[config.mk]
export PLATFORM = ihp-sg13g2
export DESIGN_NAME = encoder32_5_pend
export DESIGN_NICKNAME = d
export VERILOG_FILES = /design/src/rtl/encoder32_5_pend_pkg.sv /design/src/rtl/encoder32_5_pend_lsb_prio_enc.sv /design/src/rtl/encoder32_5_pend.sv
export SDC_FILE = /design/constraint.sdc
export NUM_CORES = 1
export LEC_CHECK = 0
export BUFFER_PORTS_ARGS = -buffer_cell sg13g2_buf_2
export CELL_PAD_IN_SITES_DETAIL_PLACEMENT = 1
export CELL_PAD_IN_SITES_GLOBAL_PLACEMENT = 1
export CORE_MARGIN = 20
export CORE_UTILIZATION = 23
export DETAILED_ROUTE_END_ITERATION = 16
export GPL_ROUTABILITY_DRIVEN = 0
export PLACE_DENSITY = 0.53
export SYNTH_ARGS = -nofsm -noshare
export SYNTH_HDL_FRONTEND = slang
export SYNTH_HIERARCHICAL = 1
export SYNTH_SLANG_ARGS = --single-unit
[constraint.sdc]
create_clock -name clk -period 7 [get_ports clk]
set_input_delay 1.4 -clock clk [delete_from_list [all_inputs] [get_ports clk]]
set_output_delay 1.4 -clock clk [all_outputs]
set_load 0.02 [all_outputs]
[src/rtl/encoder32_5_pend_pkg.sv]
// Shared widths and the W->N one-hot decode used by the
// 32-to-5 pending-request encoder and its decoder twin.
package encoder32_5_pend_pkg;

  localparam int W = 5;
  localparam int N = 32;

  function automatic logic [N-1:0] onehot(input logic [W-1:0] idx);
    logic [N-1:0] v;
    v      = '0;
    v[idx] = 1'b1;
    return v;
  endfunction

endpackage

[src/rtl/encoder32_5_pend_lsb_prio_enc.sv]
// Combinational N->W encoder: index of the lowest set bit
// plus an any-set flag; mirror of the 5-to-32 decoder.
module lsb_prio_enc
  import encoder32_5_pend_pkg::*;
(
  input  logic [N-1:0] vec_i,
  output logic [W-1:0] idx_o,
  output logic         any_o
);

  always_comb begin
    idx_o = '0;
    any_o = |vec_i;
    for (int i = N - 1; i >= 0; i--) begin
      if (vec_i[i]) idx_o = W'(i);
    end
  end

endmodule

[src/rtl/encoder32_5_pend.sv]
// Sequential 32-to-5 priority encoder: latches request pulses,
// presents the lowest pending index with a valid/ack handshake.
module encoder32_5_pend
  import encoder32_5_pend_pkg::*;
(
  input  logic         clk,
  input  logic         rst,
  input  logic [N-1:0] L,
  input  logic         E,
  input  logic         A,
  output logic [W-1:0] B,
  output logic         V,
  output logic         O,
  output logic [W:0]   P
);

  function automatic logic [W:0] popcount(input logic [N-1:0] v);
    logic [W:0] c;
    c = '0;
    for (int i = 0; i < N; i++) c = c + (W+1)'(v[i]);
    return c;
  endfunction

  logic [N-1:0] pend_q, pend_d;
  logic [W-1:0] b_q, b_d;
  logic         v_q, v_d;
  logic         o_q, o_d;
  logic [W:0]   p_q, p_d;

  logic         acc;
  logic [N-1:0] clr, req, kept;
  logic [W-1:0] enc_idx;
  logic         enc_any;

  lsb_prio_enc u_enc (
    .vec_i (pend_d),
    .idx_o (enc_idx),
    .any_o (enc_any)
  );

  always_comb begin
    acc    = v_q & A;
    clr    = acc ? onehot(b_q) : '0;
    req    = E ? L : '0;
    kept   = pend_q & ~clr;
    pend_d = kept | req;
    p_d    = popcount(pend_d);
    // A request hitting a still-pending line merges and is lost.
    o_d    = o_q | (|(req & kept));
    b_d    = b_q;
    v_d    = v_q;
    if (!v_q || acc) begin
      b_d = enc_idx;
      v_d = enc_any;
    end
  end

  always_ff @(posedge clk) begin
    if (rst) begin
      pend_q <= '0;
      b_q    <= '0;
      v_q    <= 1'b0;
      o_q    <= 1'b0;
      p_q    <= '0;
    end else begin
      pend_q <= pend_d;
      b_q    <= b_d;
      v_q    <= v_d;
      o_q    <= o_d;
      p_q    <= p_d;
    end
  end

  assign B = b_q;
  assign V = v_q;
  assign O = o_q;
  assign P = p_q;

endmodule

==> results of run 1 <==
[final timing paths]
check / cells past startpoint / start / endpoint
max reg2reg: 17 / B[4]$_SDFFE_PP0P_ / P[4]$_SDFF_PP0_
min reg2reg: 2 / B[1]$_SDFFE_PP0P_ / B[1]$_SDFFE_PP0P_
min: 2 / B[1]$_SDFFE_PP0P_ / B[1]$_SDFFE_PP0P_
max: 18 / A / P[4]$_SDFF_PP0_
[per-stage QoR]
stage          std cells  hold slack (ns)  instance area, um2
2_1_floorplan        736            0.330                8830
3_3_place_gp         767            0.379                9010
3_5_place_dp         767            0.380                9010
4_1_cts              779            0.391                9240
5_1_grt              779            0.419                9240
6_report             779            0.391                9240
[state kept, by name (all words and copies together) (netlist names)]
signal / cells
pend_q: 32
P: 6
B: 5
O: 1
V: 1
[power by group through the flow]
| stage | clock network, mW | logic, mW | registers (mW) |
|---|---|---|---|
| 3_3_place_gp | 0 | 0.658 | 0.402 |
| 6_report | 0.175 | 0.656 | 0.399 |
| 3_5_place_dp | 0 | 0.659 | 0.403 |
| 5_1_grt | 0.187 | 0.738 | 0.401 |
| 2_1_floorplan | 0 | 0.519 | 0.407 |
| 4_1_cts | 0.178 | 0.662 | 0.399 |
[logic make-up (layout without fill, tap and decap cells)]
group,Yosys count,after routing,synth area share (%)
multiplexers,1,1,0.213
other,1,45,0.0853
flip-flops,45,45,25.9
XOR/XNOR,44,44,7.51
AO/OA/AOI/OAI,177,177,21.9
buffers and inverters,94,137,8.55
AND/OR/NAND/NOR,330,330,35.9
[synth_stat cells]
cell / n
a21o_1: 19
a21oi_1: 52
a21oi_2: 1
a221oi_1: 24
a22oi_1: 28
and2_1: 42
and3_1: 7
and4_1: 13
buf_1: 27
buf_2: 8
buf_4: 5
buf_8: 5
dfrbpq_1: 45
inv_1: 48
inv_2: 1
mux2_1: 1
nand2_1: 65
nand2_2: 2
nand2b_1: 14
nand2b_2: 1
nand3_1: 24
nand3b_1: 11
nand4_1: 16
nor2_1: 59
nor2b_1: 15
nor3_1: 22
nor3_2: 1
nor4_1: 12
nor4_2: 1
o21ai_1: 53
or2_1: 9
or3_1: 12
or4_1: 4
tiehi: 1
xnor2_1: 34
xor2_1: 10
[routing by layer]
layer / wire length [um] / up-vias / track usage (%)
Metal3: 10800 / 95 / 9.43
Metal5: 0 / - / 0
Metal2: 13100 / 2383 / 15.4
Metal4: 876 / 0 / 0.315
Metal1: - / 2589 / -
[worst min-delay path: stages (launching register included)]
cell	delay (ns)
dfrbpq_1	0.24
nand2_1	0.06
a21oi_1	0.06
[cell type report]
class / instances / area [um2]
fillers: 2823 / 27100
multi-input cells: 552 / 5570
flip-flops and latches: 45 / 2200
repair buffers: 76 / 639
tie cells: 45 / 327
inverters: 49 / 269
clock buffers: 9 / 212
clock inverters: 3 / 16.3
==> summary.txt, run 1 <==
Outcome
  • Run status: complete, no violations

Power
  • Final Power: around 1.2 mW
  • Sequential share of power: around a third
  • Worst IR Drop VDD: between 1.5 and 2 mV
  • Switching power: roughly 0.46 mW
  • Combinational share of power: between 50% and 60%
  • Internal: roughly 0.76 mW
  • Sw Ratio: between 30% and 40%
  • LEAKAGE: 1640 nW
  • Clock power share: 14.2%
  • Power Dens Cells: ~130 nW/um2

Floorplanning
  • Die Y: about 230 um
  • FP Rows: 50
  • Num tapcells: 0
  • Starting Density: between 20% and 30%
  • Die width: around 230 um
  • IO Count: 49
  • Area of the core: roughly 36000 um2
  • Die area: around 54000 um2

Final layout
  • Area Growth Syn to Fin: 8.55%
  • Most common cell after layout, fill and taps aside: nand2_1
  • Layout Utilization: 25.5%
  • Fin nets: 814
  • Diode count: 0
  • Fraction of layout cells with a size suffix above 1: roughly 8.2%
  • Commonest cells after routing, fill and taps aside: nand2_1 (65), nor2_1 (59), o21ai_1 (53)

Global routing
  • GR Overflow Total: 0
  • Vias in the first global route: around 5300
  • First-pass GRT wire length: around 38000 um
  • Pin count of the biggest net entering global routing: 9
  • Initial antenna violation count: 0
  • Tot GR Track Use: ~6.1%

Worst setup path
  • Setup slack, reg-to-reg: ~3.2 ns
  • Critical path data required time: just over 7 ns
  • Setup crit end kind: register
  • Cell mode on critical path: o21ai_1
  • Worst Path Max Fanout: 8
  • Max incr delay on CP: approximately 0.43 ns
  • CP delay by family, top: compound AO/OA/AOI/OAI gates
  • Worst Setup Path Type: primary input to register
  • CP arrival: between 4 and 5 ns
  • CP Launch Type: primary input
  • Crit path buf inv count: 2
  • Slowest CP cell: o21ai_1
  • Crit path cell chain: buf_2 -> nand3b_1 -> buf_1 -> o21ai_1 -> a221oi_1 -> o21ai_1 -> nand3_1 -> nand3_1 -> a22oi_1 -> a221oi_1 -> nand3_1 -> a21o_1 -> and4_1 -> o21ai_1 -> a22oi_1 -> o21ai_1 -> a21o_1 -> and4_1

Synth
  • Seq/Total Area, Yosys: about a quarter
  • Synth Instances: between 600 and 700
  • Synthesized cell area: between 8000 and 9000 um2
  • Synth warn: 4
  • Synth area leaders: dfrbpq_1 (26%), xnor2_1 (5.8%), o21ai_1 (5.7%), nand2_1 (5.5%), a21oi_1 (5.5%)
  • Yosys top cell area share: 25.9%
  • Top cell type by total area after synthesis: dfrbpq_1
  • Yosys reg bits: between 40 and 50
  • Unique masters post-synth: 36
  • Syn avg cell area: roughly 12 um2

Place
  • Port bufs: 48
  • Pre-CTS setup slack: slightly above 2 ns
  • DP HPWL: approximately 21000 um

Routing
  • Detail-routed via count per cell: ~6.5
  • Post-DRT Antenna Nets: 0
  • Final wirelength: around 25000 um
  • Avg WL per Cell: approximately 32 um
  • 1st-iter DRT viols: ~230
  • DR DRC count: 0
  • Vias: ~5100
  • Drt pass-1 iters: 4

STA
  • Highest clock rate: 210 MHz
  • Worst setup margin: 2.23 ns
  • RSZ-0062 raised after global routing: false
  • Max_slew headroom: 78.8%
  • TNS Setup: 0 ns
  • Period utilization: 68.2%
  • Worst-Margin Slew: 0.533 ns
  • Max-fanout violation count: 0
  • Hold Violations, Final: 0
  • Final Critical Period: ~4.8 ns
  • Clock skew: about 0.0046 ns
  • Fin. max-slew vios: 0
  • Final setup viols: 0

Min path
  • Worst Hold Class: register to register

CTS
  • Reg clk slew, reported paths: around 0.030 ns
  • H-tree depth: 3
  • Sink Count: 45
  • Clock Tree Buf Depth: 2
  • Post-CTS setup repair buffer count: 0
  • Root Driver: buf_8
  • CTS resizes: 0
  • Num CTS Buffers: 9
  • CTS tree: done
  • Skew-Pair Late Insertion Delay: between 0.15 and 0.2 ns
  • Hold Buf Count CTS: 0

Flow run
  • Max_cap viols: 0
Note: power is estimated with default switching activity, not from simulation.
==> inputs of run 2 (changes only) <==
--- a/config.mk
+++ b/config.mk
@@ -12,7 +12,7 @@
 export CORE_UTILIZATION = 23
 export DETAILED_ROUTE_END_ITERATION = 16
 export GPL_ROUTABILITY_DRIVEN = 0
-export PLACE_DENSITY = 0.53
+export PLACE_DENSITY = 0.54
 export SYNTH_ARGS = -nofsm -noshare
 export SYNTH_HDL_FRONTEND = slang
 export SYNTH_HIERARCHICAL = 1
==> constraint.sdc (replaced) <==
create_clock -name clk -period 4.2 [get_ports clk]
set_input_delay 0.84 -clock clk [delete_from_list [all_inputs] [get_ports clk]]
set_output_delay 0.84 -clock clk [all_outputs]
set_load 0.02 [all_outputs]
==> run 2 against run 1 <==
Against the previous run:
- routed wire length is 2.3% higher
- count of clock-buffer cells in the layout stayed put
- cell count is 5.0% higher
- largest cell class unchanged
- combinational power is 72% higher
- critical endpoint unchanged
- sequential cell count stayed put
==> summary.txt, run 2 (synthesized netlist as in run 1, its figures left out) <==
Outcome
  • Run status: complete, no violations

Final layout
  • Layout Utilization: 26.2% (+0.80 points)
  • Commonest cells after routing, fill and taps aside: nand2_1 (65), buf_1 (64), nor2_1 (59)
  • Finished Cell Area: 9520 um2 (+3.1%)
  • Fraction of layout cells with a size suffix above 1: 8.19% (-0.025 points)
  • Fin nets: 853 (+4.8%)
  • Diode count: 0 (unchanged)
  • Most common cell after layout, fill and taps aside: nand2_1
  • # fillers: 2840 (+0.60%)
  • Area Growth Syn to Fin: 11.9%
  • Largest Register: pend_q
  • Largest register FFs: 32 (unchanged)
  • Final non-filler cell total: 818 (+5.0%)

CTS
  • Skew-Pair Late Insertion Delay: 0.18 ns (about the same)
  • Clock Tree Buf Depth: 2 (unchanged)
  • Num CTS Buffers: 9 (unchanged)
  • Reg clk slew, reported paths: 0.03 ns (about the same)
  • Sink Count: 45 (unchanged)
  • CTS resizes: 0 (unchanged)
  • H-tree depth: 3 (unchanged)
  • CTS tree: done
  • Root Driver: buf_8

Min path
  • Worst Hold Class: register to register

Worst setup path
  • CP arrival: 3.94 ns (-0.89 ns)
  • Worst Setup Path Type: primary input to register
  • Slowest CP cell: or4_1
  • CP delay by family, top: compound AO/OA/AOI/OAI gates
  • Worst Path Max Fanout: 8 (unchanged)
  • Max incr delay on CP: 0.25 ns (-0.18 ns)
  • Setup crit end kind: register
  • CP Launch Type: primary input
  • Crit path buf inv count: 4 (+2)
  • Critical path data required time: 4.26 ns (-2.80 ns)
  • Cell mode on critical path: o21ai_1
  • Crit path cell chain: buf_2 -> nand3b_1 -> buf_1 -> o21ai_1 -> and2_1 -> inv_1 -> xnor2_1 -> xnor2_1 -> xor2_1 -> buf_1 -> o21ai_1 -> a221oi_1 -> or4_1 -> o21ai_1 -> xor2_1 -> xnor2_1 -> nor3_1 -> o21ai_1 -> a21o_1 -> and4_1

STA
  • Period utilization: between 90% and 100%
  • Highest clock rate: around 260 MHz
  • Worst setup margin: 0.318 ns (-1.91 ns)
  • Clock skew: 0.00573 ns (+0.00114 ns)
  • Worst-Margin Slew: 0.398 ns (-0.135 ns)
  • Hold Violations, Final: 0 (unchanged)
  • Max_slew headroom: 84.1% (+5.4 points)
  • TNS Setup: 0 ns (unchanged)
  • Max-fanout violation count: 0 (unchanged)
  • Fin. max-slew vios: 0 (unchanged)
  • Worst Hold Slack: 0.306 ns (-0.0854 ns)
  • Final setup viols: 0 (unchanged)
  • Final Critical Period: 3.88 ns

Routing
  • Drt pass-1 iters: 4 (unchanged)
  • Final wirelength: 25400 um (+2.3%)
  • Detail-routed via count per cell: 6.27 (-3.6%)
  • Avg WL per Cell: 31.0 um (-2.5%)
  • Vias: 5127 (+1.2%)
  • 1st-iter DRT viols: 244 (+6.6%)
  • Post-DRT Antenna Nets: 0 (unchanged)
  • DR DRC count: 0 (unchanged)

Power
  • Combinational share of power: 54.3% (+1.0 points)
  • Clock power share: 13.7% (-0.5 points)
  • Switching power: 0.780 mW (+68%)
  • Final Power: 2.08 mW (+69%)
  • Power Dens Cells: 219 nW/um2 (+64%)
  • LEAKAGE: 1620 nW (-1.2%)
  • Worst IR Drop VDD: 4.06 mV (+110%)
  • Internal: 1.30 mW (+70%)
  • Sequential share of power: 32.0% (-0.5 points)
  • Sw Ratio: 37.4% (-0.26 points)

Floorplanning
  • IO Count: 49 (unchanged)
  • Die area: 54000 um2 (unchanged)
  • Starting Density: 23.4% (unchanged)
  • Area of the core: 36300 um2 (unchanged)
  • Die width: 232 um (unchanged)
  • FP Rows: 50 (unchanged)
  • Die Y: 232 um (unchanged)
  • Num tapcells: 0 (unchanged)

Place
  • Port bufs: 48 (unchanged)
  • Placed cell areas: 9240 um2 (+2.5%)
  • DP HPWL: 21700 um (+3.2%)
  • Post-Place Cells: 798 (+4.0%)
  • Pre-CTS setup slack: 0.104 ns (-1.97 ns)

Global routing
  • Vias in the first global route: 5438 (+2.6%)
  • Initial antenna violation count: 0 (unchanged)
  • GR Overflow Total: 0 (unchanged)
  • Tot GR Track Use: 6.29% (+0.18 points)
  • Pin count of the biggest net entering global routing: 9 (unchanged)
  • First-pass GRT wire length: 38700 um (+2.3%)

Flow run
  • Max_cap viols: 0 (unchanged)
## run 2: changes by cell type in the layout (fill, tap and decap cells not counted), sizes merged
cell	previous run	this run
buf	85	124
## run 2: layer usage
metal   routed length, um  vias to the layer above  share of wire (%)  track usage [%]
Metal1                  -                     2669                  -                -
Metal4                886                        2                3.5            0.298
Metal3              10900                       84                 43             9.82
Metal5                 34                        -               0.13                0
Metal2              13500                     2372                 53             15.7
## run 2: area by class of cell
type                            instances  area (um2)  share of cell area (%)
Multi-Input combinational cell        552        5570                    58.5
Sequential cell                        45        2200                    23.1
Timing Repair Buffer                  115         927                    9.74
Tie cell                               45         327                    3.43
Inverter                               49         269                    2.82
Clock buffer                            9         212                    2.23
Clock inverter                          3        16.3                   0.171
## run 2: power by group through the flow
| stage | Combinational [mW] | Sequential [mW] | Clock, mW |
|---|---|---|---|
| 6_report | 1.13 | 0.667 | 0.285 |
| 4_1_cts | 1.12 | 0.666 | 0.294 |
| 2_1_floorplan | 0.865 | 0.679 | 0 |
| 3_5_place_dp | 1.12 | 0.672 | 0 |
| 3_3_place_gp | 1.12 | 0.672 | 0 |
| 5_1_grt | 1.29 | 0.670 | 0.311 |
## run 2: repair_timing
action	4_1_cts	5_1_grt
setup buffers	0	8
endpoints found under the hold margin	0	0
setup endpoints to repair	0	1
hold buffers	0	0
## run 2: path summary, 6_finish.rpt
check                                        from                 to  slack (ns)  depth (start not counted)
worst min-delay path            B[4]$_SDFFE_PP0P_  B[4]$_SDFFE_PP0P_        0.31                          2
worst max-delay path                            A    P[4]$_SDFF_PP0_        0.32                         20
worst min register to register  B[4]$_SDFFE_PP0P_  B[4]$_SDFFE_PP0P_        0.31                          2
worst max register to register  B[4]$_SDFFE_PP0P_    P[4]$_SDFF_PP0_        0.65                         20
## run 2: worst min-delay path, delay by kind of cell (launching register included)
kind,cells,cell delay (ns)
flip-flops,1,0.18
AND/OR/NAND/NOR,1,0.04
AO/OA/AOI/OAI,1,0.05
==> inputs of run 3 (changes only) <==
--- a/config.mk
+++ b/config.mk
@@ -5,6 +5,7 @@
 export SDC_FILE = /design/constraint.sdc
 export NUM_CORES = 1
 export LEC_CHECK = 0
+export ABC_AREA = 1
 export BUFFER_PORTS_ARGS = -buffer_cell sg13g2_buf_2
 export CELL_PAD_IN_SITES_DETAIL_PLACEMENT = 1
 export CELL_PAD_IN_SITES_GLOBAL_PLACEMENT = 1
@@ -12,7 +13,7 @@
 export CORE_UTILIZATION = 23
 export DETAILED_ROUTE_END_ITERATION = 16
 export GPL_ROUTABILITY_DRIVEN = 0
-export PLACE_DENSITY = 0.54
+export PLACE_DENSITY = 0.55
 export SYNTH_ARGS = -nofsm -noshare
 export SYNTH_HDL_FRONTEND = slang
 export SYNTH_HIERARCHICAL = 1
==> run 3 against run 2 <==
Against the previous run:
- first-iteration DRC count down 39%
- global-route usage down 0.55 points
- sequential share of layout area up 2.9 points
- critical path depth up 5
- via count down 19%
- non-clock buffer count down 46
- die area down 10%
- maximum frequency up 5.3%
- clock skew down 0.00053 ns
- cell area down 11%
- core utilization up 0.86 points
- routed wire length down 20%
- critical endpoint unchanged
- largest cell class unchanged
- highest routed layer is now Metal4
==> summary.txt, run 3 <==
Outcome
  • Run status: complete, no violations

Routing
  • Metal3 WL: 8780 um (-20%)
  • Vias: 4140 (-19%)
  • Detail-routed via count per cell: 5.43 (-13%)
  • Metal4 routed WL: 152 um (-83%)
  • Post-DRT Antenna Nets: 0 (unchanged)
  • Avg WL per Cell: 26.7 um (-14%)
  • Final wirelength: 20400 um (-20%)
  • 1st-iter DRT viols: 150 (-39%)
  • Drt pass-1 iters: 4 (unchanged)
  • DR DRC count: 0 (unchanged)
  • Wire length on Metal2: 11400 um (-16%)

STA
  • Hold Violations, Final: 0 (unchanged)
  • Final Critical Period: 3.69 ns (-0.196 ns)
  • Clock skew: 0.00520 ns (-0.000533 ns)
  • TNS Setup: 0 ns (unchanged)
  • Period utilization: 87.7% (-4.7 points)
  • Worst Hold Slack: 0.372 ns (+0.0661 ns)
  • Fin. max-slew vios: 0 (unchanged)
  • Highest clock rate: 271 MHz (+5.3%)
  • Max_slew headroom: 84.1% (about the same)
  • Final setup viols: 0 (unchanged)
  • Worst-Margin Slew: 0.398 ns (+0.000538 ns)
  • Max-fanout violation count: 0 (unchanged)
  • RSZ-0062 raised after global routing: false
  • Worst setup margin: 0.515 ns (+0.196 ns)

Floorplanning
  • Area of the core: 31200 um2 (-14%)
  • IO Count: 49 (unchanged)
  • Die area: 48400 um2 (-10%)
  • Die width: 220 um (-5.3%)
  • Starting Density: 23.9% (+0.43 points)
  • FP Rows: 46 (-8.0%)
  • Die Y: 220 um (-5.3%)
  • Num tapcells: 0 (unchanged)

Final layout
  • Diode count: 0 (unchanged)
  • Largest Register: pend_q
  • Fraction of layout cells with a size suffix above 1: 19.3% (+11 points)
  • Largest register FFs: 32 (unchanged)
  • Fin nets: 798 (-6.4%)
  • # fillers: 2470 (-13%)
  • Most common cell after layout, fill and taps aside: inv_1
  • Area Growth Syn to Fin: 13.5%
  • Commonest cells after routing, fill and taps aside: inv_1 (116), nand3_1 (81), nand2_1 (80)

Worst setup path
  • Worst Setup Path Type: primary input to register
  • CP arrival: 3.75 ns (-0.19 ns)
  • Worst Path Max Fanout: 5 (-3)
  • Setup crit end kind: register
  • Critical path data required time: 4.26 ns (about the same)
  • CP Launch Type: primary input

CTS
  • Clock Tree Buf Depth: 2 (unchanged)
  • Sink Count: 45 (unchanged)
  • CTS tree: done
  • Hold Buf Count CTS: 0 (unchanged)
  • Skew-Pair Late Insertion Delay: 0.18 ns (about the same)
  • Root Driver: buf_8
  • H-tree depth: 3 (unchanged)
  • Num CTS Buffers: 9 (unchanged)
  • Post-CTS setup repair buffer count: 0 (unchanged)
  • CTS resizes: 0 (unchanged)
  • Reg clk slew, reported paths: 0.03 ns (about the same)

Flow run
  • Max_cap viols: 0 (unchanged)

Place
  • Port bufs: 48 (unchanged)
  • Pre-CTS setup slack: 0.336 ns (+0.232 ns)
  • DP HPWL: 17700 um (-19%)

Synth
  • Synth cell count leaders: inv_1 (113), nand3_1 (81), nand2_1 (80)
  • Yosys top cell area share: 29.6% (+3.7 points)
  • Synthesized cell area: 7450 um2 (-12%)
  • Seq/Total Area, Yosys: 29.6% (+3.7 points)
  • Yosys reg bits: 45 (unchanged)
  • Synth Instances: 651 (-5.9%)
  • Unique masters post-synth: 30 (-17%)
  • Synth area leaders: dfrbpq_1 (30%), nand3_1 (9.9%), inv_1 (8.3%), nand2_2 (8.2%), nand2_1 (7.8%)
  • Top cell type by total area after synthesis: dfrbpq_1
  • Syn avg cell area: 11.4 um2 (-6.9%)
  • Synth warn: 4 (unchanged)
  • Count leader, synth: inv_1
  • Post-synth top flop: dfrbpq_1

Power
  • Worst IR Drop VDD: 3.00 mV (-26%)
  • Power Dens Cells: 206 nW/um2 (-5.9%)
  • LEAKAGE: 1370 nW (-15%)
  • Final Power: 1.74 mW (-16%)

Global routing
  • Pin count of the biggest net entering global routing: 9 (unchanged)
  • Metal3 Track Usage GR: 9.02% (-0.81 points)
  • Gr busiest metal: Metal2
  • Tot GR Track Use: 5.74% (-0.55 points)
  • GR Overflow Total: 0 (unchanged)
  • GRT Metal2 Usage: 14.5% (-1.2 points)
  • Initial antenna violation count: 0 (unchanged)
  • Vias in the first global route: 4458 (-18%)
  • First-pass GRT wire length: 31000 um (-20%)
  • Metal4 Resource Use GR: 0% (-0.30 points)

Min path
  • Worst Hold Class: register to register
[run 3: path summary, 6_finish.rpt]
kind	endpoint	depth (start not counted)	start	slack [ns]
hold / removal	B[1]$_SDFFE_PP0P_	2	B[1]$_SDFFE_PP0P_	0.37
hold reg to reg	B[1]$_SDFFE_PP0P_	2	B[1]$_SDFFE_PP0P_	0.37
setup reg to reg	P[4]$_SDFF_PP0_	26	B[2]$_SDFFE_PP0P_	0.97
setup / recovery	P[4]$_SDFF_PP0_	25	A	0.51
[run 3: logic make-up (layout without fill, tap and decap cells)]
kind of cell,after synthesis,count (layout),share of synthesized area [%]
flip-flops,45,45,29.6
buffers and inverters,143,211,12.4
XOR/XNOR,28,28,5.45
AND/OR/NAND/NOR,341,341,40.7
AO/OA/AOI/OAI,93,93,11.8
other,1,45,0.0974
[run 3: layer usage]
metal / vias up / share of wire (%)
Metal3: 22 / 43
Metal1: 2279 / -
Metal5: - / 0
Metal4: 0 / 0.75
Metal2: 1839 / 56
[run 3: area by class of cell]
cell class	count	area [um2]	area share (%)
Clock buffer	9	212	2.51
Clock inverter	3	16.3	0.193
Inverter	130	797	9.41
Multi-Input combinational cell	462	4320	51.0
Sequential cell	45	2200	26.1
Tie cell	45	327	3.86
Timing Repair Buffer	69	588	6.95
[run 3: report_power, final]
part           internal, mW  switching (mW)
Combinational         0.303           0.502
Sequential            0.639          0.0107
Clock                 0.160           0.126
[run 3: critical path, cell delays in order]
cell and delay, ns:
buf_2 0.07, nand2_2 0.09, nor3_2 0.23, inv_2 0.11, o21ai_1 0.15, o21ai_1 0.11
xnor2_1 0.21, xnor2_1 0.16, nand3_1 0.18, nand2_2 0.07, nand2_1 0.07, a21oi_2 0.08
xnor2_1 0.12, xnor2_1 0.22, nand2b_2 0.16, and2_1 0.10, xnor2_1 0.11, xnor2_1 0.13
xnor2_1 0.17, nand2_2 0.09, nand2_2 0.05, nand2_2 0.05, nand2_1 0.04, nor2b_2 0.10
nor2b_2 0.03
[run 3: metrics by stage]
step           instance area (um2)  util, %  instances
2_1_floorplan                 7770        -        695
3_3_place_gp                  8230     26.4        751
3_5_place_dp                  8230     26.4        751
4_1_cts                       8460     27.1        763
5_1_grt                       8460     27.1        763
6_report                      8460     27.1        763
